This run uses the ASAP7 PDK with modified .lib files. The gates' delay, capacitance and power values were changed, so the results differ from those of the original ASAP7. The other PDK files (.lef, .gds, wire RC) are unchanged.

## src/rtl/multicycle_controller_pkg.sv

```systemverilog
// Shared encodings for the multicycle controller: FSM states, instruction classes,
// datapath mux selects and ARM condition codes.
package multicycle_pkg;

  typedef enum logic [3:0] {
    FETCH      = 4'd0,
    DECODE     = 4'd1,
    EXECUTE    = 4'd2,
    ALU_WB     = 4'd3,
    MEM_ADDR   = 4'd4,
    MEM_READ   = 4'd5,
    MEM_WB     = 4'd6,
    MEM_WRITE  = 4'd7,
    BRANCH     = 4'd8
  } state_e;

  // instruction[27:26]
  localparam logic [1:0] ITYPE_DP  = 2'b00;
  localparam logic [1:0] ITYPE_MEM = 2'b01;
  localparam logic [1:0] ITYPE_BR  = 2'b10;
  localparam logic [1:0] ITYPE_ILL = 2'b11;

  localparam logic [1:0] SRCB_REG  = 2'b00;
  localparam logic [1:0] SRCB_IMM  = 2'b01;
  localparam logic [1:0] SRCB_FOUR = 2'b10;

  localparam logic [1:0] RES_ALUOUT = 2'b00;
  localparam logic [1:0] RES_MEM    = 2'b01;
  localparam logic [1:0] RES_ALU    = 2'b10;

  localparam logic [3:0] COND_EQ = 4'b0000;
  localparam logic [3:0] COND_NE = 4'b0001;
  localparam logic [3:0] COND_CS = 4'b0010;
  localparam logic [3:0] COND_CC = 4'b0011;
  localparam logic [3:0] COND_MI = 4'b0100;
  localparam logic [3:0] COND_PL = 4'b0101;
  localparam logic [3:0] COND_VS = 4'b0110;
  localparam logic [3:0] COND_VC = 4'b0111;
  localparam logic [3:0] COND_HI = 4'b1000;
  localparam logic [3:0] COND_LS = 4'b1001;
  localparam logic [3:0] COND_GE = 4'b1010;
  localparam logic [3:0] COND_LT = 4'b1011;
  localparam logic [3:0] COND_GT = 4'b1100;
  localparam logic [3:0] COND_LE = 4'b1101;
  localparam logic [3:0] COND_AL = 4'b1110;
  localparam logic [3:0] COND_NV = 4'b1111;

  // Bit positions inside the NZCV nibble
  localparam int FLAG_N = 3;
  localparam int FLAG_Z = 2;
  localparam int FLAG_C = 1;
  localparam int FLAG_V = 0;

endpackage

```

## src/rtl/multicycle_controller_if.sv

```systemverilog
// Decode-field / control bundle between the multicycle controller (slave) and the
// datapath driving it (master).
interface multicycle_controller_if;

  logic [1:0] instr_type;
  logic [3:0] cond;
  logic       i_bit;
  logic       s_bit;
  logic [3:0] rd;
  logic [3:0] alu_flags;
  logic       mem_ready;

  logic       mem_req;
  logic       mem_we;
  logic       adr_src;
  logic       ir_write;
  logic       pc_write;
  logic       alu_src_a;
  logic [1:0] alu_src_b;
  logic [1:0] result_src;
  logic       reg_write;
  logic [3:0] flags;
  logic       illegal_instr;

  modport slave (
    input  instr_type, cond, i_bit, s_bit, rd, alu_flags, mem_ready,
    output mem_req, mem_we, adr_src, ir_write, pc_write, alu_src_a,
           alu_src_b, result_src, reg_write, flags, illegal_instr
  );

  modport master (
    output instr_type, cond, i_bit, s_bit, rd, alu_flags, mem_ready,
    input  mem_req, mem_we, adr_src, ir_write, pc_write, alu_src_a,
           alu_src_b, result_src, reg_write, flags, illegal_instr
  );

endinterface

```

## src/rtl/multicycle_controller_cond_unit.sv

```systemverilog
// Combinational ARM condition check: cond field against current NZCV, 1111 never passes.
module cond_unit
  import multicycle_pkg::*;
(
  input  logic [3:0] cond,
  input  logic [3:0] flags,
  output logic       pass
);

  logic n, z, c, v;

  assign n = flags[FLAG_N];
  assign z = flags[FLAG_Z];
  assign c = flags[FLAG_C];
  assign v = flags[FLAG_V];

  always_comb begin
    pass = 1'b0;
    case (cond)
      COND_EQ: pass = z;
      COND_NE: pass = ~z;
      COND_CS: pass = c;
      COND_CC: pass = ~c;
      COND_MI: pass = n;
      COND_PL: pass = ~n;
      COND_VS: pass = v;
      COND_VC: pass = ~v;
      COND_HI: pass = c & ~z;
      COND_LS: pass = ~c | z;
      COND_GE: pass = (n == v);
      COND_LT: pass = (n != v);
      COND_GT: pass = ~z & (n == v);
      COND_LE: pass = z | (n != v);
      COND_AL: pass = 1'b1;
      default: pass = 1'b0;
    endcase
  end

endmodule

```

## src/rtl/multicycle_controller.sv

```systemverilog
// Multicycle ARM-subset control FSM. Define COND_EXEC_EN to enable conditional
// execution and the NZCV flags register; otherwise every instruction runs as AL.
module multicycle_controller
  import multicycle_pkg::*;
(
  input  logic                    clk,
  input  logic                    reset,
  multicycle_controller_if.slave  bus
);

  state_e     state_q;
  logic [3:0] flags_q;
  logic       cond_pass;

`ifdef COND_EXEC_EN
  logic [3:0] flags_d;

  cond_unit u_cond (
    .cond  (bus.cond),
    .flags (flags_q),
    .pass  (cond_pass)
  );

  always_comb begin
    flags_d = flags_q;
    if (state_q == ALU_WB && bus.s_bit) flags_d = bus.alu_flags;
  end

  always_ff @(posedge clk) begin
    if (reset) flags_q <= 4'b0000;
    else       flags_q <= flags_d;
  end
`else
  logic unused_cond_fields;

  assign cond_pass          = 1'b1;
  assign flags_q            = 4'b0000;
  assign unused_cond_fields = ^{bus.cond, bus.alu_flags};
`endif

  assign bus.flags = flags_q;

  always_ff @(posedge clk) begin
    if (reset) begin
      state_q <= FETCH;
    end else begin
      case (state_q)
        FETCH:     if (bus.mem_ready) state_q <= DECODE;
        DECODE: begin
          if (!cond_pass) begin
            state_q <= FETCH;
          end else begin
            case (bus.instr_type)
              ITYPE_DP:  state_q <= EXECUTE;
              ITYPE_MEM: state_q <= MEM_ADDR;
              ITYPE_BR:  state_q <= BRANCH;
              default:   state_q <= FETCH;
            endcase
          end
        end
        EXECUTE:   state_q <= ALU_WB;
        ALU_WB:    state_q <= FETCH;
        MEM_ADDR:  state_q <= bus.s_bit ? MEM_READ : MEM_WRITE;
        MEM_READ:  if (bus.mem_ready) state_q <= MEM_WB;
        MEM_WB:    state_q <= FETCH;
        MEM_WRITE: if (bus.mem_ready) state_q <= FETCH;
        BRANCH:    state_q <= FETCH;
        default:   state_q <= FETCH;
      endcase
    end
  end

  // Outputs decode the registered state; reset forces them quiet in the reset cycle itself.
  always_comb begin
    bus.mem_req       = 1'b0;
    bus.mem_we        = 1'b0;
    bus.adr_src       = 1'b0;
    bus.ir_write      = 1'b0;
    bus.pc_write      = 1'b0;
    bus.alu_src_a     = 1'b0;
    bus.alu_src_b     = SRCB_REG;
    bus.result_src    = RES_ALUOUT;
    bus.reg_write     = 1'b0;
    bus.illegal_instr = 1'b0;
    if (!reset) begin
      case (state_q)
        FETCH: begin
          bus.mem_req    = 1'b1;
          bus.alu_src_a  = 1'b1;
          bus.alu_src_b  = SRCB_FOUR;
          bus.result_src = RES_ALU;
          bus.ir_write   = bus.mem_ready;
          bus.pc_write   = bus.mem_ready;
        end
        DECODE: begin
          bus.illegal_instr = cond_pass && (bus.instr_type == ITYPE_ILL);
        end
        EXECUTE: begin
          bus.alu_src_b = bus.i_bit ? SRCB_IMM : SRCB_REG;
        end
        ALU_WB: begin
          bus.reg_write  = 1'b1;
          bus.result_src = RES_ALUOUT;
          bus.pc_write   = (bus.rd == 4'd15);
        end
        MEM_ADDR: begin
          bus.alu_src_b = SRCB_IMM;
        end
        MEM_READ: begin
          bus.mem_req = 1'b1;
          bus.adr_src = 1'b1;
        end
        MEM_WB: begin
          bus.reg_write  = 1'b1;
          bus.result_src = RES_MEM;
          bus.pc_write   = (bus.rd == 4'd15);
        end
        MEM_WRITE: begin
          bus.mem_req = 1'b1;
          bus.mem_we  = 1'b1;
          bus.adr_src = 1'b1;
        end
        BRANCH: begin
          bus.alu_src_a  = 1'b1;
          bus.alu_src_b  = SRCB_IMM;
          bus.result_src = RES_ALU;
          bus.pc_write   = 1'b1;
        end
        default: ;
      endcase
    end
  end

endmodule
```

## src/flat_wrapper.sv

```systemverilog
// flat-port wrapper written by rule: the top's interface ports become plain ports
module multicycle_controller_flat import multicycle_pkg::*;
  (clk, reset, bus_instr_type, bus_cond, bus_i_bit, bus_s_bit, bus_rd, bus_alu_flags, bus_mem_ready, bus_mem_req, bus_mem_we, bus_adr_src, bus_ir_write, bus_pc_write, bus_alu_src_a, bus_alu_src_b, bus_result_src, bus_reg_write, bus_flags, bus_illegal_instr);
  multicycle_controller_if bus_i ();
  input  logic clk;
  input  logic reset;
  input wire logic [$bits(bus_i.instr_type)-1:0] bus_instr_type;
  input wire logic [$bits(bus_i.cond)-1:0] bus_cond;
  input wire logic [$bits(bus_i.i_bit)-1:0] bus_i_bit;
  input wire logic [$bits(bus_i.s_bit)-1:0] bus_s_bit;
  input wire logic [$bits(bus_i.rd)-1:0] bus_rd;
  input wire logic [$bits(bus_i.alu_flags)-1:0] bus_alu_flags;
  input wire logic [$bits(bus_i.mem_ready)-1:0] bus_mem_ready;
  output wire logic [$bits(bus_i.mem_req)-1:0] bus_mem_req;
  output wire logic [$bits(bus_i.mem_we)-1:0] bus_mem_we;
  output wire logic [$bits(bus_i.adr_src)-1:0] bus_adr_src;
  output wire logic [$bits(bus_i.ir_write)-1:0] bus_ir_write;
  output wire logic [$bits(bus_i.pc_write)-1:0] bus_pc_write;
  output wire logic [$bits(bus_i.alu_src_a)-1:0] bus_alu_src_a;
  output wire logic [$bits(bus_i.alu_src_b)-1:0] bus_alu_src_b;
  output wire logic [$bits(bus_i.result_src)-1:0] bus_result_src;
  output wire logic [$bits(bus_i.reg_write)-1:0] bus_reg_write;
  output wire logic [$bits(bus_i.flags)-1:0] bus_flags;
  output wire logic [$bits(bus_i.illegal_instr)-1:0] bus_illegal_instr;
  assign bus_i.instr_type = bus_instr_type;
  assign bus_i.cond = bus_cond;
  assign bus_i.i_bit = bus_i_bit;
  assign bus_i.s_bit = bus_s_bit;
  assign bus_i.rd = bus_rd;
  assign bus_i.alu_flags = bus_alu_flags;
  assign bus_i.mem_ready = bus_mem_ready;
  assign bus_mem_req = bus_i.mem_req;
  assign bus_mem_we = bus_i.mem_we;
  assign bus_adr_src = bus_i.adr_src;
  assign bus_ir_write = bus_i.ir_write;
  assign bus_pc_write = bus_i.pc_write;
  assign bus_alu_src_a = bus_i.alu_src_a;
  assign bus_alu_src_b = bus_i.alu_src_b;
  assign bus_result_src = bus_i.result_src;
  assign bus_reg_write = bus_i.reg_write;
  assign bus_flags = bus_i.flags;
  assign bus_illegal_instr = bus_i.illegal_instr;
  multicycle_controller u_core (.clk(clk), .reset(reset), .bus(bus_i));
endmodule
```

## config.mk

```make
export PLATFORM = asap7
export DESIGN_NAME = multicycle_controller_flat
export DESIGN_NICKNAME = d
export VERILOG_FILES = /design/src/rtl/multicycle_controller_pkg.sv /design/src/rtl/multicycle_controller_if.sv /design/src/rtl/multicycle_controller_cond_unit.sv /design/src/rtl/multicycle_controller.sv /design/src/flat_wrapper.sv
export SDC_FILE = /design/constraint.sdc
export NUM_CORES = 1
export LEC_CHECK = 0
export CAP_MARGIN = 20
export CELL_PAD_IN_SITES_DETAIL_PLACEMENT = 0
export CELL_PAD_IN_SITES_GLOBAL_PLACEMENT = 1
export CORE_ASPECT_RATIO = 1.1
export CORE_MARGIN = 2
export CORE_UTILIZATION = 35
export CORNER = TC
export DETAILED_ROUTE_END_ITERATION = 10
export DONT_BUFFER_PORTS = 1
export PLACE_DENSITY_LB_ADDON = 0.12
export SLEW_MARGIN = 20
export SYNTH_ARGS = -nofsm -noshare
export SYNTH_HDL_FRONTEND = slang
export SYNTH_SLANG_ARGS = --single-unit
export TC_NLDM_LIB_FILES = /design/modified/asap7sc7p5t_AO_RVT_TT_nldm_211120.lib /design/modified/asap7sc7p5t_INVBUF_RVT_TT_nldm_220122.lib /design/modified/asap7sc7p5t_OA_RVT_TT_nldm_211120.lib /design/modified/asap7sc7p5t_SIMPLE_RVT_TT_nldm_211120.lib /design/modified/asap7sc7p5t_SEQ_RVT_TT_nldm_220123.lib
```

## constraint.sdc

```tcl
# times in ps, capacitances in fF
create_clock -name clk -period 250 [get_ports clk]
set_input_delay 25 -clock clk [delete_from_list [all_inputs] [get_ports clk]]
set_output_delay 25 -clock clk [all_outputs]
set_load 0.5 [all_outputs]
```

## asap7_excerpts/config.mk

```make
# Some lines of asap7/config.mk
# A value set with ?= is a default, which the design's own settings replace.
export DONT_USE_CELLS          = *x1p*_ASAP7* *xp*_ASAP7*
export DONT_USE_CELLS          += SDF* ICG*
export MIN_ROUTING_LAYER       ?= M2
export MIN_CLK_ROUTING_LAYER   ?= M4
export MAX_ROUTING_LAYER       ?= M7
```

## asap7_excerpts/tech.lef

```lef
# Some lines of asap7/lef/asap7_tech_1x_201209.lef
LAYER M2
  TYPE ROUTING ;
  DIRECTION HORIZONTAL ;
  WIDTH 0.018 ;
  PITCH 0.045 0.036 ;
END M2
LAYER M3
  TYPE ROUTING ;
  DIRECTION VERTICAL ;
  PITCH 0.036 ;
  WIDTH 0.018 ;
END M3
LAYER M4
  TYPE ROUTING ;
  DIRECTION HORIZONTAL ;
  PITCH 0.048 ;
  WIDTH 0.024 ;
END M4
LAYER M5
  TYPE ROUTING ;
  DIRECTION VERTICAL ;
  PITCH 0.048 ;
  WIDTH 0.024 ;
END M5
LAYER M6
  TYPE ROUTING ;
  DIRECTION HORIZONTAL ;
  PITCH 0.064 ;
  WIDTH 0.032 ;
END M6
LAYER M7
  TYPE ROUTING ;
  DIRECTION VERTICAL ;
  PITCH 0.064 ;
  WIDTH 0.032 ;
  TYPE ROUTING ;
  DIRECTION VERTICAL ;
END M7
# Some lines of asap7/lef/asap7sc7p5t_28_R_1x_220121a.lef
SITE asap7sc7p5t
  CLASS CORE ;
  SIZE 0.054 BY 0.270 ;
END asap7sc7p5t
```

## asap7_excerpts/setRC.tcl

```tcl
# Some lines of asap7/setRC.tcl
# kohm/um and fF/um, for estimates until the routed wires are extracted.
set_layer_rc -layer M2 -resistance 4.62311E-02 -capacitance 1.84542E-01
set_layer_rc -layer M3 -resistance 3.63251E-02 -capacitance 1.53955E-01
set_layer_rc -layer M4 -resistance 2.03083E-02 -capacitance 1.89434E-01
set_layer_rc -layer M5 -resistance 1.93005E-02 -capacitance 1.71593E-01
set_layer_rc -layer M6 -resistance 1.18619E-02 -capacitance 1.76146E-01
set_layer_rc -layer M7 -resistance 1.25311E-02 -capacitance 1.47030E-01
set_wire_rc -signal -resistance 3.23151E-02 -capacitance 1.73323E-01
set_wire_rc -clock -resistance 5.13971E-02 -capacitance 1.44549E-01
```

## asap7_excerpts/modified/cells.lib

```liberty
/* Modified .lib (not the original ASAP7 values) */
/* Excerpt of the modified library that the flow read. Cells: for some kinds of gate, the type with
   the most instances after synthesis of run 1. Some cells of the worst setup path after synthesis
   of run 1 are included. Delay tables are given for some arcs of that path, cut to the rows and
   columns near its slews and loads. The other tables are samples, cut to their first index points.
   Units and nominal conditions, the same in each file, are given once. Other cells, attributes and
   tables are omitted. */
/* /design/modified/asap7sc7p5t_AO_RVT_TT_nldm_211120.lib (modified) */
library (asap7sc7p5t_AO_RVT_TT_nldm_211120) {
  delay_model : table_lookup;
  capacitive_load_unit (1,ff);
  leakage_power_unit : "1pW";
  time_unit : "1ps";
  voltage_unit : "1V";
  nom_voltage : 0.7;
  lu_table_template (delay_template_7x7_x1) {
    variable_1 : input_net_transition;
    variable_2 : total_output_net_capacitance;
  }
  cell (AO21x1_ASAP7_75t_R) {
    area : 0.08748;
    leakage_power () {
      value : 166.226;
    }
    pin (Y) {
      direction : output;
      function : "(A1 * A2) + (B)";
    }
    pin (A1) {
      direction : input;
      capacitance : 0.761754;
    }
    pin (A2) {
      direction : input;
      capacitance : 0.780927;
    }
    pin (B) {
      direction : input;
      capacitance : 0.78191;
    }
  }
  cell (AOI21x1_ASAP7_75t_R) {
    area : 0.11664;
    pin (Y) {
      direction : output;
      function : "(!A1 * !B) + (!A2 * !B)";
      timing () {
        related_pin : "A2";
        timing_sense : negative_unate;
        timing_type : combinational;
        cell_rise (delay_template_7x7_x1) {
          index_1 ("10, 20, 40, 80");
          index_2 ("0.36, 0.72, 1.44");
          values ( \
            "10.5112, 11.9734, 14.9234", \
            "12.8432, 14.5398, 17.6848", \
            "16.1445, 18.2067, 21.9968", \
            "20.6458, 23.4039, 28.1358" \
          );
        }
      }
    }
    pin (A1) {
      direction : input;
      capacitance : 1.52415;
    }
    pin (A2) {
      direction : input;
      capacitance : 1.31971;
    }
    pin (B) {
      direction : input;
      capacitance : 1.55409;
    }
  }
}
/* /design/modified/asap7sc7p5t_INVBUF_RVT_TT_nldm_220122.lib (modified) */
library (asap7sc7p5t_INVBUF_RVT_TT_nldm_211120) {
  lu_table_template (delay_template_7x7_x1) {
    variable_1 : input_net_transition;
    variable_2 : total_output_net_capacitance;
  }
  cell (BUFx2_ASAP7_75t_R) {
    area : 0.0729;
    leakage_power () {
      value : 261.938;
    }
    pin (Y) {
      direction : output;
      function : "A";
      timing () {
        related_pin : "A";
        timing_sense : positive_unate;
        timing_type : combinational;
        cell_rise (delay_template_7x7_x1) {
          index_1 ("5, 10, 20");
          index_2 ("1.44, 2.88, 5.76");
          values ( \
            "15.768, 18.8551, 24.4182", \
            "17.4231, 20.4454, 26.1104", \
            "20.4311, 23.4738, 29.0123" \
          );
        }
      }
    }
    pin (A) {
      direction : input;
      capacitance : 0.710591;
    }
  }
  cell (INVx1_ASAP7_75t_R) {
    area : 0.04374;
    leakage_power () {
      value : 90.5511;
    }
    pin (Y) {
      direction : output;
      function : "!A";
      timing () {
        related_pin : "A";
        timing_sense : negative_unate;
        timing_type : combinational;
        cell_rise (delay_template_7x7_x1) {
          index_1 ("5, 10, 20");
          index_2 ("0.72, 1.44");
          values ( \
            "5.66386, 8.06982", \
            "7.13348, 9.52504", \
            "9.50642, 12.5203" \
          );
        }
      }
    }
    pin (A) {
      direction : input;
      capacitance : 0.706718;
    }
  }
}
/* /design/modified/asap7sc7p5t_OA_RVT_TT_nldm_211120.lib (modified) */
library (asap7sc7p5t_OA_RVT_TT_nldm_211120) {
  lu_table_template (delay_template_7x7_x1) {
    variable_1 : input_net_transition;
    variable_2 : total_output_net_capacitance;
  }
  power_lut_template (power_template_7x7_x1) {
    variable_1 : input_transition_time;
    variable_2 : total_output_net_capacitance;
  }
  cell (OA211x2_ASAP7_75t_R) {
    area : 0.11664;
    leakage_power () {
      value : 301.047;
    }
    pin (Y) {
      direction : output;
      function : "(A1 * B * C) + (A2 * B * C)";
      timing () {
        related_pin : "A1";
        timing_sense : positive_unate;
        timing_type : combinational;
        cell_fall (delay_template_7x7_x1) {
          index_1 ("20, 40");
          index_2 ("2.88, 5.76, 11.52");
          values ( \
            "51.3507, 59.7059, 73.7804", \
            "57.791, 66.079, 80.1085" \
          );
        }
      }
      internal_power () {
        related_pin : "C";
        when : "(!A1 * A2 * B)";
        rise_power (power_template_7x7_x1) {
          index_1 ("5, 10, 20");
          index_2 ("1.44, 2.88, 5.76");
          values ( \
            "0.257256, 0.265706, 0.276502", \
            "0.254561, 0.263202, 0.27474", \
            "0.252642, 0.26062, 0.271464" \
          );
        }
      }
    }
    pin (A1) {
      direction : input;
      capacitance : 0.649162;
    }
    pin (A2) {
      direction : input;
      capacitance : 0.687488;
    }
    pin (B) {
      direction : input;
      capacitance : 0.52377;
    }
    pin (C) {
      direction : input;
      capacitance : 0.537924;
    }
  }
}
/* /design/modified/asap7sc7p5t_SIMPLE_RVT_TT_nldm_211120.lib (modified) */
library (asap7sc7p5t_SIMPLE_RVT_TT_nldm_211120) {
  lu_table_template (delay_template_7x7_x1) {
    variable_1 : input_net_transition;
    variable_2 : total_output_net_capacitance;
  }
  power_lut_template (power_template_7x7_x1) {
    variable_1 : input_transition_time;
    variable_2 : total_output_net_capacitance;
  }
  cell (AND3x1_ASAP7_75t_R) {
    area : 0.08748;
    leakage_power () {
      value : 129.98;
    }
    pin (Y) {
      direction : output;
      function : "(A * B * C)";
      timing () {
        related_pin : "A";
        timing_sense : positive_unate;
        timing_type : combinational;
        cell_rise (delay_template_7x7_x1) {
          index_1 ("5, 10, 20");
          index_2 ("0.72, 1.44");
          values ( \
            "18.1797, 21.319", \
            "19.2552, 22.4338", \
            "21.634, 24.7213" \
          );
        }
      }
      internal_power () {
        related_pin : "C";
        rise_power (power_template_7x7_x1) {
          index_1 ("5, 10, 20");
          index_2 ("0.72, 1.44");
          values ( \
            "0.158647, 0.165568", \
            "0.15343, 0.160033", \
            "0.145739, 0.15173" \
          );
        }
      }
    }
    pin (A) {
      direction : input;
      capacitance : 0.660526;
    }
    pin (B) {
      direction : input;
      capacitance : 0.619377;
    }
    pin (C) {
      direction : input;
      capacitance : 0.618565;
    }
  }
  cell (NAND2x1_ASAP7_75t_R) {
    area : 0.08748;
    leakage_power () {
      value : 114.957;
    }
    pin (Y) {
      direction : output;
      function : "(!A) + (!B)";
      timing () {
        related_pin : "A";
        timing_sense : negative_unate;
        timing_type : combinational;
        cell_rise (delay_template_7x7_x1) {
          index_1 ("5, 10");
          index_2 ("0.72, 1.44");
          values ( \
            "8.82053, 11.3401", \
            "10.2786, 12.8809" \
          );
        }
      }
    }
    pin (A) {
      direction : input;
      capacitance : 1.33675;
    }
    pin (B) {
      direction : input;
      capacitance : 1.33695;
    }
  }
  cell (NOR2x1_ASAP7_75t_R) {
    area : 0.08748;
    leakage_power () {
      value : 102.578;
    }
    pin (Y) {
      direction : output;
      function : "(!A * !B)";
      timing () {
        related_pin : "B";
        timing_sense : negative_unate;
        timing_type : combinational;
        cell_fall (delay_template_7x7_x1) {
          index_1 ("40, 80, 160");
          index_2 ("0.72, 1.44");
          values ( \
            "21.2368, 27.2084", \
            "28.0619, 36.0851", \
            "37.4955, 48.4434" \
          );
        }
      }
    }
    pin (A) {
      direction : input;
      capacitance : 1.06144;
    }
    pin (B) {
      direction : input;
      capacitance : 1.07821;
    }
  }
  cell (OR5x1_ASAP7_75t_R) {
    area : 0.11664;
    leakage_power () {
      value : 178.227;
    }
    pin (Y) {
      direction : output;
      function : "(A) + (B) + (C) + (D) + (E)";
      timing () {
        related_pin : "A";
        timing_sense : positive_unate;
        timing_type : combinational;
        cell_rise (delay_template_7x7_x1) {
          index_1 ("5, 10");
          index_2 ("0.72, 1.44, 2.88");
          values ( \
            "21.9999, 26.3047, 34.2108", \
            "24.303, 28.5737, 36.4565" \
          );
        }
      }
    }
    pin (A) {
      direction : input;
      capacitance : 0.506328;
    }
    pin (B) {
      direction : input;
      capacitance : 0.460274;
    }
    pin (C) {
      direction : input;
      capacitance : 0.458646;
    }
    pin (D) {
      direction : input;
      capacitance : 0.459263;
    }
    pin (E) {
      direction : input;
      capacitance : 0.495825;
    }
  }
  cell (TIELOx1_ASAP7_75t_R) {
    area : 0.04374;
    leakage_power () {
      value : 2.49994;
    }
    pin (L) {
      direction : output;
      function : "0";
    }
  }
  cell (XOR2x2_ASAP7_75t_R) {
    area : 0.16038;
    leakage_power () {
      value : 397.23;
    }
    pin (Y) {
      direction : output;
      function : "(A * !B) + (!A * B)";
      timing () {
        related_pin : "A";
        timing_sense : positive_unate;
        timing_type : combinational;
        when : "!B";
        cell_rise (delay_template_7x7_x1) {
          index_1 ("5, 10, 20");
          index_2 ("1.44, 2.88, 5.76");
          values ( \
            "27.1009, 31.697, 39.5741", \
            "28.5201, 33.1131, 40.9901", \
            "31.1516, 35.7232, 43.5727" \
          );
        }
      }
    }
    pin (A) {
      direction : input;
      capacitance : 0.966879;
    }
    pin (B) {
      direction : input;
      capacitance : 1.02063;
    }
  }
}
/* /design/modified/asap7sc7p5t_SEQ_RVT_TT_nldm_220123.lib (modified) */
library (asap7sc7p5t_SEQ_RVT_TT_nldm_220123) {
  lu_table_template (delay_template_7x7) {
    variable_1 : input_net_transition;
    variable_2 : total_output_net_capacitance;
  }
  power_lut_template (passive_power_template_7x1) {
    variable_1 : input_transition_time;
  }
  cell (DFFHQNx1_ASAP7_75t_R) {
    area : 0.2916;
    leakage_power () {
      value : 459.474;
    }
    pin (QN) {
      direction : output;
      function : "IQN";
      timing () {
        related_pin : "CLK";
        timing_sense : non_unate;
        timing_type : rising_edge;
        cell_rise (delay_template_7x7) {
          index_1 ("5, 10, 20");
          index_2 ("2.88, 5.76, 11.52");
          values ( \
            "84.7668, 103.664, 137.225", \
            "87.2275, 106.122, 139.683", \
            "91.855, 110.751, 144.312" \
          );
        }
      }
    }
    pin (CLK) {
      direction : input;
      capacitance : 0.564936;
      internal_power () {
        when : "(!D * !QN)";
        fall_power (passive_power_template_7x1) {
          index_1 ("5, 10, 20");
          values ( \
            "0.768942, 0.764343, 0.756438" \
          );
        }
      }
    }
    pin (D) {
      direction : input;
      capacitance : 0.664998;
    }
    ff (IQN,IQNN) {
      clocked_on : "CLK";
      next_state : "!D";
    }
  }
}
```

The following results are with the modified .lib, not the original.
* Cells and area after synthesis of run 1, for the excerpt's cell types
** Cells by type
- INVx1 :: count 10, total area 0.437 µm²
- AND3x1 :: count 6, total area 0.525 µm²
- BUFx2 :: count 5, total area 0.364 µm²
- DFFHQNx1 :: count 4, total area 1.166 µm²
- OA211x2 :: count 4, total area 0.467 µm²
- NAND2x1 :: count 3, total area 0.262 µm²
- NOR2x1 :: count 3, total area 0.262 µm²
- XOR2x2 :: count 2, total area 0.321 µm²
- AO21x1 :: count 2, total area 0.175 µm²
- AOI21x1 :: count 1, total area 0.117 µm²
- OR5x1 :: count 1, total area 0.117 µm²
- TIELOx1 :: count 1, total area 0.044 µm²
- other types (10) :: count 20, total area 2.333 µm²
- total :: count 62, total area 6.590 µm²

* Cell delays on the worst setup path before layout of run 1
No wires, ideal clock.
** Start of the path
- Path type :: register to register
- Clock arrival at the launching flip-flop :: 0.0 ps
** Arcs
- DFFHQNx1 :: timing arc CLK->QN, edge in and out rise->rise, slew at the input 0.0 ps, output load 5.47 fF, cell delay 99.3 ps, arrival at the output 99.3 ps
- NOR2x1 :: timing arc B->Y, edge in and out rise->fall, slew at the input 82.9 ps, output load 1.25 fF, cell delay 34.4 ps, arrival at the output 133.7 ps
- OA211x2 :: timing arc A1->Y, edge in and out fall->fall, slew at the input 37.0 ps, output load 4.48 fF, cell delay 61.4 ps, arrival at the output 195.2 ps
- AOI21x1 :: timing arc A2->Y, edge in and out fall->rise, slew at the input 34.8 ps, output load 0.67 fF, cell delay 17.0 ps, arrival at the output 212.1 ps
- OA31x2 :: timing arc B1->Y, edge in and out rise->rise, slew at the input 18.2 ps, output load 0.66 fF, cell delay 38.0 ps, arrival at the output 250.2 ps
** End of the path
- Arrival time :: 250.2 ps
- Data required time :: 220.8 ps
- Setup slack :: -29.4 ps

The following results are with the modified .lib, not the original.
==> results.md, run 1 <==
* Run status: finished, violations left
* Violated checks: setup timing
* Ant. Diodes at 0
* Leak pwr at 17.20 nW
* CTS tree: done
* DR WL M3 at 88 um
* Hold Violations, Final at 0
* Ys Warns at 1
* Unrepaired setup endpoints after global routing: yes
* M4 wire len at between 15 and 20 um
* Top reg by flops: u_core.state_q
* Final nets at about 110
* Fmax at 3624 MHz
* Power Density at 25660 nW/um^2
* Clk pwr share at 11.2%
* Die Wd at 8.137 um
* First-pass GRT wire length at approximately 290 um
* Worst-path clk slew at 11 ps
* Final period util at 110.4%
* Layout cell share with drive strength beyond 1 at 55.81%
* Routed len/inst at between 1.5 and 2 um
* Mean Syn Cell Area at 0.1063 um^2
* Number of DRC markers in iteration 0 at 4
* Post-Syn Instances at just over 60
* Layout area overhead at 45.14%
* DR vias at around 640
* Die ar. at 69.58 um^2
* Grt ovf at 0
* Comb pwr share at about 72%
* Final ANT Viol Nets at 0
* Switching share of power at 31.55%
* Critical path type: flop to output pin
* Critical path fanouts, max at 7
* Switching pwr at 0.00007742 W
* Top sig layer: M5
* Top Registers: u_core.state_q: 4 flops
* Setup TNS at -99.72 ps
* Fin. max-slew vios at 0
* Post-synthesis sequential area ratio at 17.70%
* Vias in the first global route at between 600 and 700
* GRT Resource Usage Total at 3.260%
* Longest Clk Path Bufs at 2
* DRC violations left at 0
* Initial core utilization at between 30% and 40%
* CP arrival at around 250 ps
* P_int at between 0.00015 and 0.0002 W
* Clock Sink Count at 4
* Sequential Power Share at 17.2%
* Clk Latency, worst-skew pair at ~34 ps
* Port Buf Inserts at 0
* FP Rows at 16
* Core area at around 17 um^2
* Yosys reg bits at 4
* H-Tree Depth at 1
* Largest net degree at the start of global routing at 8
* Worst-Margin Slew at 41.96 ps
* Worst setup EP type: output pin
* Largest register FFs at 4
* VDD IR max at approximately 5000 uV
* Hold/Removal Path Class: input port to flop
* Avg Vias per Cell at 5.390
* Final wirelength at 183 um
* DP Wirelength at approximately 150 um
* Setup violations, final at 7
* Cell variety after synth at 22
* TritonCTS buffer count at 3
* Crit path launch type: flop
* Worst Path Required at 225 ps
* Layout Skew at 1.647 ps
* Detailed Routing Iterations Pass 1 at 2
* Die Y at about 8.6 um
* CTS root buf: BUFx2
* GPL Wtd Cong at just over 0.5
* Mapped Area at 6.590 um^2
* Minimum clock period at between 200 and 300 ps
* Number of max-cap violations at 0
* Length of routed wiring on M2 at 54 um
* Rel. slew slack at between 80% and 90%
* Setup ws final at -25.94 ps
* I/O pin total at 35
* Setup slack after placement at -19.45 ps
[power groups by stage]
stage | registers [W] | clock network (W) | logic [W]
global route | 0.0000426 | 0.0000285 | 0.000181
floorplan | 0.0000469 | 0 | 0.000118
global placement | 0.0000447 | 0 | 0.000152
finish | 0.0000423 | 0.0000275 | 0.000176
detailed placement | 0.0000448 | 0 | 0.000153
CTS | 0.0000423 | 0.0000275 | 0.000176
[final timing paths]
check                    startpoint                end  slack, ps  cells past startpoint
setup reg to reg  u_core.state_q[2]  u_core.state_q[1]        -15                      6
hold / removal    bus_instr_type[0]  u_core.state_q[3]        0.9                      3
setup / recovery  u_core.state_q[0]       bus_pc_write        -26                      5
hold reg to reg   u_core.state_q[1]  u_core.state_q[1]        132                      4
[area by class of cell]
class / instances / area (um^2)
Clock inverter: 1 / 0.04374
Sequential cell: 4 / 1.196
Clock buffer: 3 / 0.2187
Multi-Input combinational cell: 39 / 4.170
Timing Repair Buffer: 25 / 2.391
Inverter: 10 / 0.4374
Tap cell: 32 / 0.9331
Tie cell: 4 / 0.1750
Fill cell: 112 / 7.932
[layout by cell type, fill, tap and decap left out, types with 3 or more instances in the layout]
cell,count
BUFx6f,4
TIELOx1,4
NOR2x1,3
OA211x2,4
BUFx3,19
AND3x1,6
INVx1,11
OA21x2,4
AND4x1,3
BUFx2,5
AND4x2,3
NAND2x1,3
[repair_timing]
action,CTS,global route
hold buffers,2,0
pin swaps,8,3
hold endpoints to repair,1,0
gates cloned,0,0
setup endpoints to repair,10,7
setup buffers,7,0
gates resized for setup,7,0
[worst max-delay path: stages, from the launching register on]
cell	delay, ps
DFFHQNx2	88
BUFx3	26
BUFx6f	18
XOR2x2	40
AND3x1	24
AO21x1	20
[layer usage]
layer  up-vias  global-route usage (%)
M7           -                       0
M6           0                       0
M5           0                   2.810
M4          23                   1.164
M3          51                   6.812
M2         308                   5.115
M1         254                       -
[metrics by stage]
step | utilization [%] | total power, W | area [um^2] | std cells | hold slack (ps)
floorplan | - | 0.0001651 | 6.751 | 65 | 17.68
global placement | 47.67 | 0.0001971 | 8.340 | 106 | 17.72
detailed placement | 47.67 | 0.0001974 | 8.340 | 106 | 17.76
CTS | 54.67 | 0.0002461 | 9.564 | 118 | 0.6893
global route | 54.67 | 0.0002522 | 9.564 | 118 | 0.7541
finish | 54.67 | 0.0002454 | 9.564 | 118 | 0.9061
[kinds of logic (layout without fill, tap and decap cells)]
logic type,Yosys count,count (layout),share of synthesized area [%]
xor+xnor,2,2,4.867
other cells,1,4,0.6637
simple gates,24,24,34.73
buf+inv,18,39,19.25
flops,4,4,17.70
compound gates,13,13,22.79
[synthesized netlist by cell type]
| cell type | count | area [um^2] |
|---|---|---|
| INVx1 | 10 | 0.4374 |
| AND3x1 | 6 | 0.5249 |
| BUFx2 | 5 | 0.3645 |
| DFFHQNx1 | 4 | 1.166 |
| OA211x2 | 4 | 0.4666 |
| OA21x2 | 4 | 0.4082 |
| AND2x2 | 3 | 0.2624 |
| AND4x1 | 3 | 0.3062 |
| AND4x2 | 3 | 0.3499 |
| NAND2x1 | 3 | 0.2624 |
| NOR2x1 | 3 | 0.2624 |
| AO21x1 | 2 | 0.1750 |
| BUFx6f | 2 | 0.2916 |
| XOR2x2 | 2 | 0.3208 |
| AND5x1 | 1 | 0.1166 |
| AO32x1 | 1 | 0.1166 |
| AOI21x1 | 1 | 0.1166 |
| BUFx8 | 1 | 0.1750 |
| OA31x2 | 1 | 0.2187 |
| OR2x2 | 1 | 0.08748 |
| OR5x1 | 1 | 0.1166 |
| TIELOx1 | 1 | 0.04374 |
Note: power is estimated with default switching activity, not from simulation.
==> run 2: changes to the inputs <==
CAP_MARGIN = default   (was 20)
SYNTH_HIERARCHICAL = 1   (was default)
SYNTH_MINIMUM_KEEP_SIZE = 0   (was default)
The following results are with the modified .lib, not the original.
==> run 2 against run 1 <==
The run still ends with setup timing unresolved. Utilization down 0.72 points. Synthesized area up 1.1%. Via count increased by 3.8%. Worst hold slack worse by 0.66 ps. Design area stayed put. Register-to-register slack gained 11 ps. Highest routed layer unchanged.
==> results.md, run 2 <==
* Setup ws final at -16.16 ps
* Routed len/inst at about 1.7 um
* Yosys reg bits at 4
* Hold/Removal Path Class: input port to flop
* Number of DRC markers in iteration 0 at 1
* Die Wd at slightly above 8 um
* Area contributors post-synth: DFFHQNx1, AND4x1, OA21x2
* Largest register FFs at 4
* Ys Warns at 33
* Synth cell count leaders: AND4x1, OA21x2, INVx1, BUFx2
* CTS tree: done
* Worst Path Required at 225 ps
* Violated checks: setup timing
* GRT Resource Usage Total at 3.247%
* Placed cell count at roughly 100
* Vias in the first global route at 624
* Buf+Inv Stages, Crit Path at 2
* Fmax at around 3800 MHz
* Unrepaired setup endpoints after global routing: yes
* Layout filler cell count at 120
* Critical path type: flop to output pin
* Power Density at 18800 nW/um^2
* Post-synthesis sequential area ratio at 17.51%
* Clk Latency, worst-skew pair at 33 ps
* Port Buf Inserts at 0
* Ant. Diodes at 0
* Leading cell type in the layout, fill and taps excluded: BUFx3
* Mean Syn Cell Area at 0.1041 um^2
* DP Wirelength at 148.7 um
* Critical path fanouts, max at 3
* Layout cell share with drive strength beyond 1 at 56.63%
* Final wirelength at 191 um
* Largest net degree at the start of global routing at 14
* TritonCTS buffer count at 3
* Run status: finished, violations left
* Detailed Routing Iterations Pass 1 at 2
* Most frequent cell after synthesis: AND4x1
* Layout area overhead at 43.55%
* Die Y at 8.576 um
* Area leader, netlist: DFFHQNx1
* Path depth of the worst reg2reg path at 6
* Grt ovf at 0
* H-Tree Depth at 1
* DR vias at 660
* Top Registers: u_core/state_q: 4 flops
* Final ANT Viol Nets at 0
* CP max stage cell: DFFHQNx1
* Hold Violations, Final at 0
* Final period util at 106.5%
* Final std cells w/o fill at 115
* Minimum clock period at 266.2 ps
* Initial core utilization at between 30% and 40%
* Core area at 17.73 um^2
* Longest Clk Path Bufs at 2
* Finished Core Util at 53.95%
* First-pass GRT wire length at 294 um
* Max stage delay on crit path at 68 ps
* Synth Flop Type: DFFHQNx1
* Critical path depth at 5
* CP arrival at 241 ps
* Setup violations, final at 5
* Multi-input gate area at between 4 and 5 um^2
* Worst-Margin Slew at between 40 and 50 ps
* Worst setup EP type: output pin
* Async S/R FF share, synth at 0%
* Cell variety after synth at 22
* Rel. slew slack at 86.46%
* Reg area at 1.166 um^2
* Top Family by Delay on Critical Path: flip-flops
* I/O pin total at 35
* Die ar. at 69.98 um^2
* Mapped Area at 6.663 um^2
* CP Cell Sequence: BUFx3 > BUFx6f > XOR2x2 > AND4x1 > OA21x2
* Avg Vias per Cell at 5.739
* Post-synth top area share at 17.51%
* Number of max-cap violations at 0
* Crit path launch type: flop
* FP Rows at 16
* GPL Wtd Cong at 0.5275
* Top reg by flops: u_core/state_q
* Most frequent cells in the layout: BUFx3, AND4x1, OA21x2
* Worst Hold Depth at 2
* Leak pwr at 17.54 nW
* VDD IR max at 6243 uV
* CTS root buf: BUFx2
* DRC violations left at 0
* Fin. max-slew vios at 0
* Post-Syn Instances at 64
* Clock Sink Count at 4
* Worst-path clk slew at 9 ps
* Final nets at 104
* Layout Skew at about 1.4 ps
[run 2: cell families after synthesis]
logic type / Yosys count / share of synthesized area, %
flops: 4 / 17.51
other cells: 1 / 0.6565
buf+inv: 18 / 17.72
simple gates: 25 / 35.89
xor+xnor: 1 / 2.407
compound gates: 15 / 25.82
[run 2: metrics by stage]
stage	total power (W)	hold slack [ps]	cell area [um^2]	worst slack (ps)	setup TNS, ps
after floorplan	0.0001189	20.49	6.809	-0.6450	-0.6450
after CTS	0.0001732	0.01881	9.244	-17.56	-56.42
after global routing	0.0001856	0.3343	9.564	-22.70	-69.48
after global placement	0.0001350	21.59	8.063	5.289	0
after detailed placement	0.0001350	21.30	8.063	5.065	0
final	0.0001798	0.2464	9.564	-16.16	-36.65
[run 2: cell type report]
type,instances,share of cell area (%)
clock buffer,3,2.287
multi-input combinational,41,45.88
sequential,4,12.20
tap,32,9.756
tie,4,1.829
timing repair buffer,22,23.02
inverter,9,5.030
[run 2: final timing paths]
kind | from | end | slack [ps]
max | u_core/state_q[2] | bus_pc_write | -16
min | reset | u_core/state_q[2] | 0.2
max reg2reg | u_core/state_q[3] | u_core/state_q[1] | -4
min reg2reg | u_core/state_q[1] | u_core/state_q[3] | 125
[run 2: layer usage]
metal  track usage [%]  wire length (um)  part of all wire (%)  vias to the layer above
M3               5.998                85                    45                       52
M4               2.503                26                    14                       13
M1                   -                 -                     -                      260
M6                   0                 0                     0                        0
M5               1.778                12                   6.3                        0
M7                   0                 0                     0                        -
M2               5.776                67                    35                      335
[run 2: report_power, final]
group	switching (W)	internal (W)	leakage [nW]	total, W
clock	0.00000840	0.0000156	0.393	0.0000240
combinational	0.0000458	0.0000747	15.3	0.000121
sequential	0.00000152	0.0000338	1.79	0.0000353
total	0.0000557	0.000124	17.5	0.000180
[run 2: timing repair]
action / CTS / global route
setup endpoints to repair: 5 / 7
gates resized for setup: 6 / 3
setup buffers: 7 / 3
cloned: 0 / 0
pin swaps: 7 / 6
hold endpoints to repair: 2 / 0
hold buffers: 3 / 0
==> run 3: changes to the inputs <==
==> constraint.sdc (replaced) <==
# times in ps, capacitances in fF
create_clock -name clk -period 250 [get_ports clk]
set_input_delay 37.5 -clock clk [delete_from_list [all_inputs] [get_ports clk]]
set_output_delay 37.5 -clock clk [all_outputs]
set_load 0.5 [all_outputs]
The following results are with the modified .lib, not the original.
==> run 3 against run 2 <==
The run still ends with setup timing unresolved. Global-route usage fell by 0.13 points. Utilization rose by 0.16 points. Via count fell by 2.7%. Clock-buffer cell count did not move. Wire length fell by 3.1%. Power rose by 2.3%. Sequential power barely moved. Register-to-register slack barely moved. Clock skew rose by 0.16 ps. Sequential share of layout area barely moved. Die area did not move. Flip-flop and latch count did not move.
==> results.md, run 3 (synthesis gave the netlist of run 2 again) <==
* Number of max-cap violations at 0
* Die Y at 8.576 um
* Worst Path Required at 213 ps
* Setup TNS at -77.46 ps
* Worst setup EP type: output pin
* GPL Wtd Cong at roughly 0.52
* Top Registers: u_core/state_q: 4 flops
* P_int at 0.0001280 W
* Final wirelength at 185 um
* Area after DPL at a little over 8 um^2
* DR vias at 642
* Hold Violations, Final at 0
* DRC violations left at 0
* FF-to-FF Start: u_core/state_q[3]
* Layout cell share with drive strength beyond 1 at 56.63%
* TritonCTS buffer count at 3
* Setup crit start: u_core/state_q[0]
* First-pass GRT wire length at 284 um
* CP Cell Sequence: BUFx6f > OR4x1 > INVx2 > OR2x2
* Longest Clk Path Bufs at 2
* Clk Latency, worst-skew pair at 32 ps
* Top reg by flops: u_core/state_q
* Layout area overhead at 43.98%
* CP arrival at 231 ps
* VDD IR max at roughly 6200 uV
* Critical path fanouts, max at 6
* H-Tree Depth at 1
* Critical path type: flop to output pin
* Core area at 17.73 um^2
* Initial core utilization at between 30 and 40%
* Layout filler cell count at 105
* Layout Skew at 1.525 ps
* Final period util at 107.5%
* Largest register FFs at 4
* CTS root buf: BUFx2
* Fmax at between 3000 and 4000 MHz
* Detailed Routing Iterations Pass 1 at 2
* Largest net degree at the start of global routing at 9
* CP max stage cell: DFFHQNx1
* Setup violations, final at 8
* Power Density at 19170 nW/um^2
* Worst-Margin Slew at 43.85 ps
* Die Wd at approximately 8 um
* Hold/Removal Path Class: input port to flop
* Ant. Diodes at 0
* I/O pin total at 35
* Switching pwr at around 0.000056 W
* Clk pwr share at between 10% and 20%
* Rel. slew slack at roughly 86%
* Min-delay src: bus_instr_type[0]
* FP Rows at 16
* Crit path launch type: flop
* Buf+Inv Stages, Crit Path at 2
* Leading cell type in the layout, fill and taps excluded: BUFx3
* Leak pwr at 17.60 nW
* Comb pwr share at 67.8%
* Max stage delay on crit path at 76 ps
* Number of DRC markers in iteration 0 at 15
* Violated checks: setup timing
* Final ANT Viol Nets at 0
* DP Wirelength at 148.5 um
* Setup ws final at -18.71 ps
* Unrepaired setup endpoints after global routing: yes
* Fin. max-slew vios at 0
* Grt ovf at 0
* Top Family by Delay on Critical Path: simple AND/OR/NAND/NOR gates
* Avg Vias per Cell at 5.583
* Design area at between 9 and 10 um^2
* Die ar. at 69.98 um^2
* Port Buf Inserts at 0
* Routed len/inst at 1.609 um
* Worst-path clk slew at 10 ps
* CTS tree: done
* Clock Sink Count at 4
* GRT Resource Usage Total at between 3 and 4%
* Sequential Power Share at 19.2%
* Most frequent cells in the layout: BUFx3, AND4x1, OA21x2
* Final nets at ~100
* Switching share of power at 30.43%
* Minimum clock period at 268.7 ps
* Vias in the first global route at 614
* Run status: finished, violations left
run 3: cell types whose count changed in the layout (fill, tap and decap cells not counted):
cell	delta
BUFx2	-1
BUFx6f	+1
INVx2	+1
BUFx4f	-1
BUFx3	+1
INVx3	-1
run 3: timing repair:
| item | 4_1_cts | 5_1_grt |
|---|---|---|
| setup buffers | 8 | 0 |
| endpoints found under the hold margin | 2 | 1 |
| hold buffers | 1 | 1 |
| resized for setup | 4 | 5 |
| pin swaps | 9 | 7 |
| setup endpoints to repair | 7 | 9 |
| gates cloned | 0 | 0 |
run 3: through the flow:
stage	hold WS [ps]	power, W	setup WS [ps]	utilization (%)	instances
after detailed placement	33.88	0.0001365	4.539	45.97	102
after floorplan	32.99	0.0001189	-0.6450	-	67
after global placement	33.83	0.0001369	4.101	45.97	102
after global routing	3.341	0.0001899	-25.95	54.11	115
after CTS	-3.023	0.0001804	-19.48	52.96	114
final	4.354	0.0001839	-18.71	54.11	115
run 3: cell type report:
class / instances / area [um^2] / area share, %
Clock buffer: 3 / 0.2187 / 2.280
Inverter: 9 / 0.4666 / 4.863
Multi-Input combinational cell: 41 / 4.389 / 45.74
Sequential cell: 4 / 1.166 / 12.16
Tap cell: 32 / 0.9331 / 9.726
Tie cell: 4 / 0.1750 / 1.824
Timing Repair Buffer: 22 / 2.245 / 23.40
run 3: final timing paths:
| path | end | slack, ps | cells past startpoint |
|---|---|---|---|
| max | bus_mem_req | -19 | 4 |
| min | u_core/state_q[3] | 4 | 2 |
| max reg2reg | u_core/state_q[1] | -4 | 6 |
| min reg2reg | u_core/state_q[3] | 107 | 3 |
run 3: worst reg2reg max path, stage delays in order (launching register included):
cell and delay (ps):
DFFHQNx1 70, BUFx3 24, BUFx3 24, NAND2x2 11, OR5x1 63, INVx1 10
OA211x2 34
run 3: power groups by stage:
stage	sequential (W)	combinational [W]	clock, W
after floorplan	0.0000392	0.0000798	0
after global placement	0.0000358	0.000101	0
after detailed placement	0.0000358	0.000101	0
after CTS	0.0000353	0.000121	0.0000242
after global routing	0.0000353	0.000129	0.0000254
final	0.0000353	0.000125	0.0000239
run 3: metal layers:
metal  wire, um  track usage (%)  vias to the layer above
M1            -                -                      260
M2           73            6.074                      327
M3           82            5.698                       42
M4           18            2.270                       13
M5           11            1.319                        0
M6            0                0                        0
M7            0                0                        -
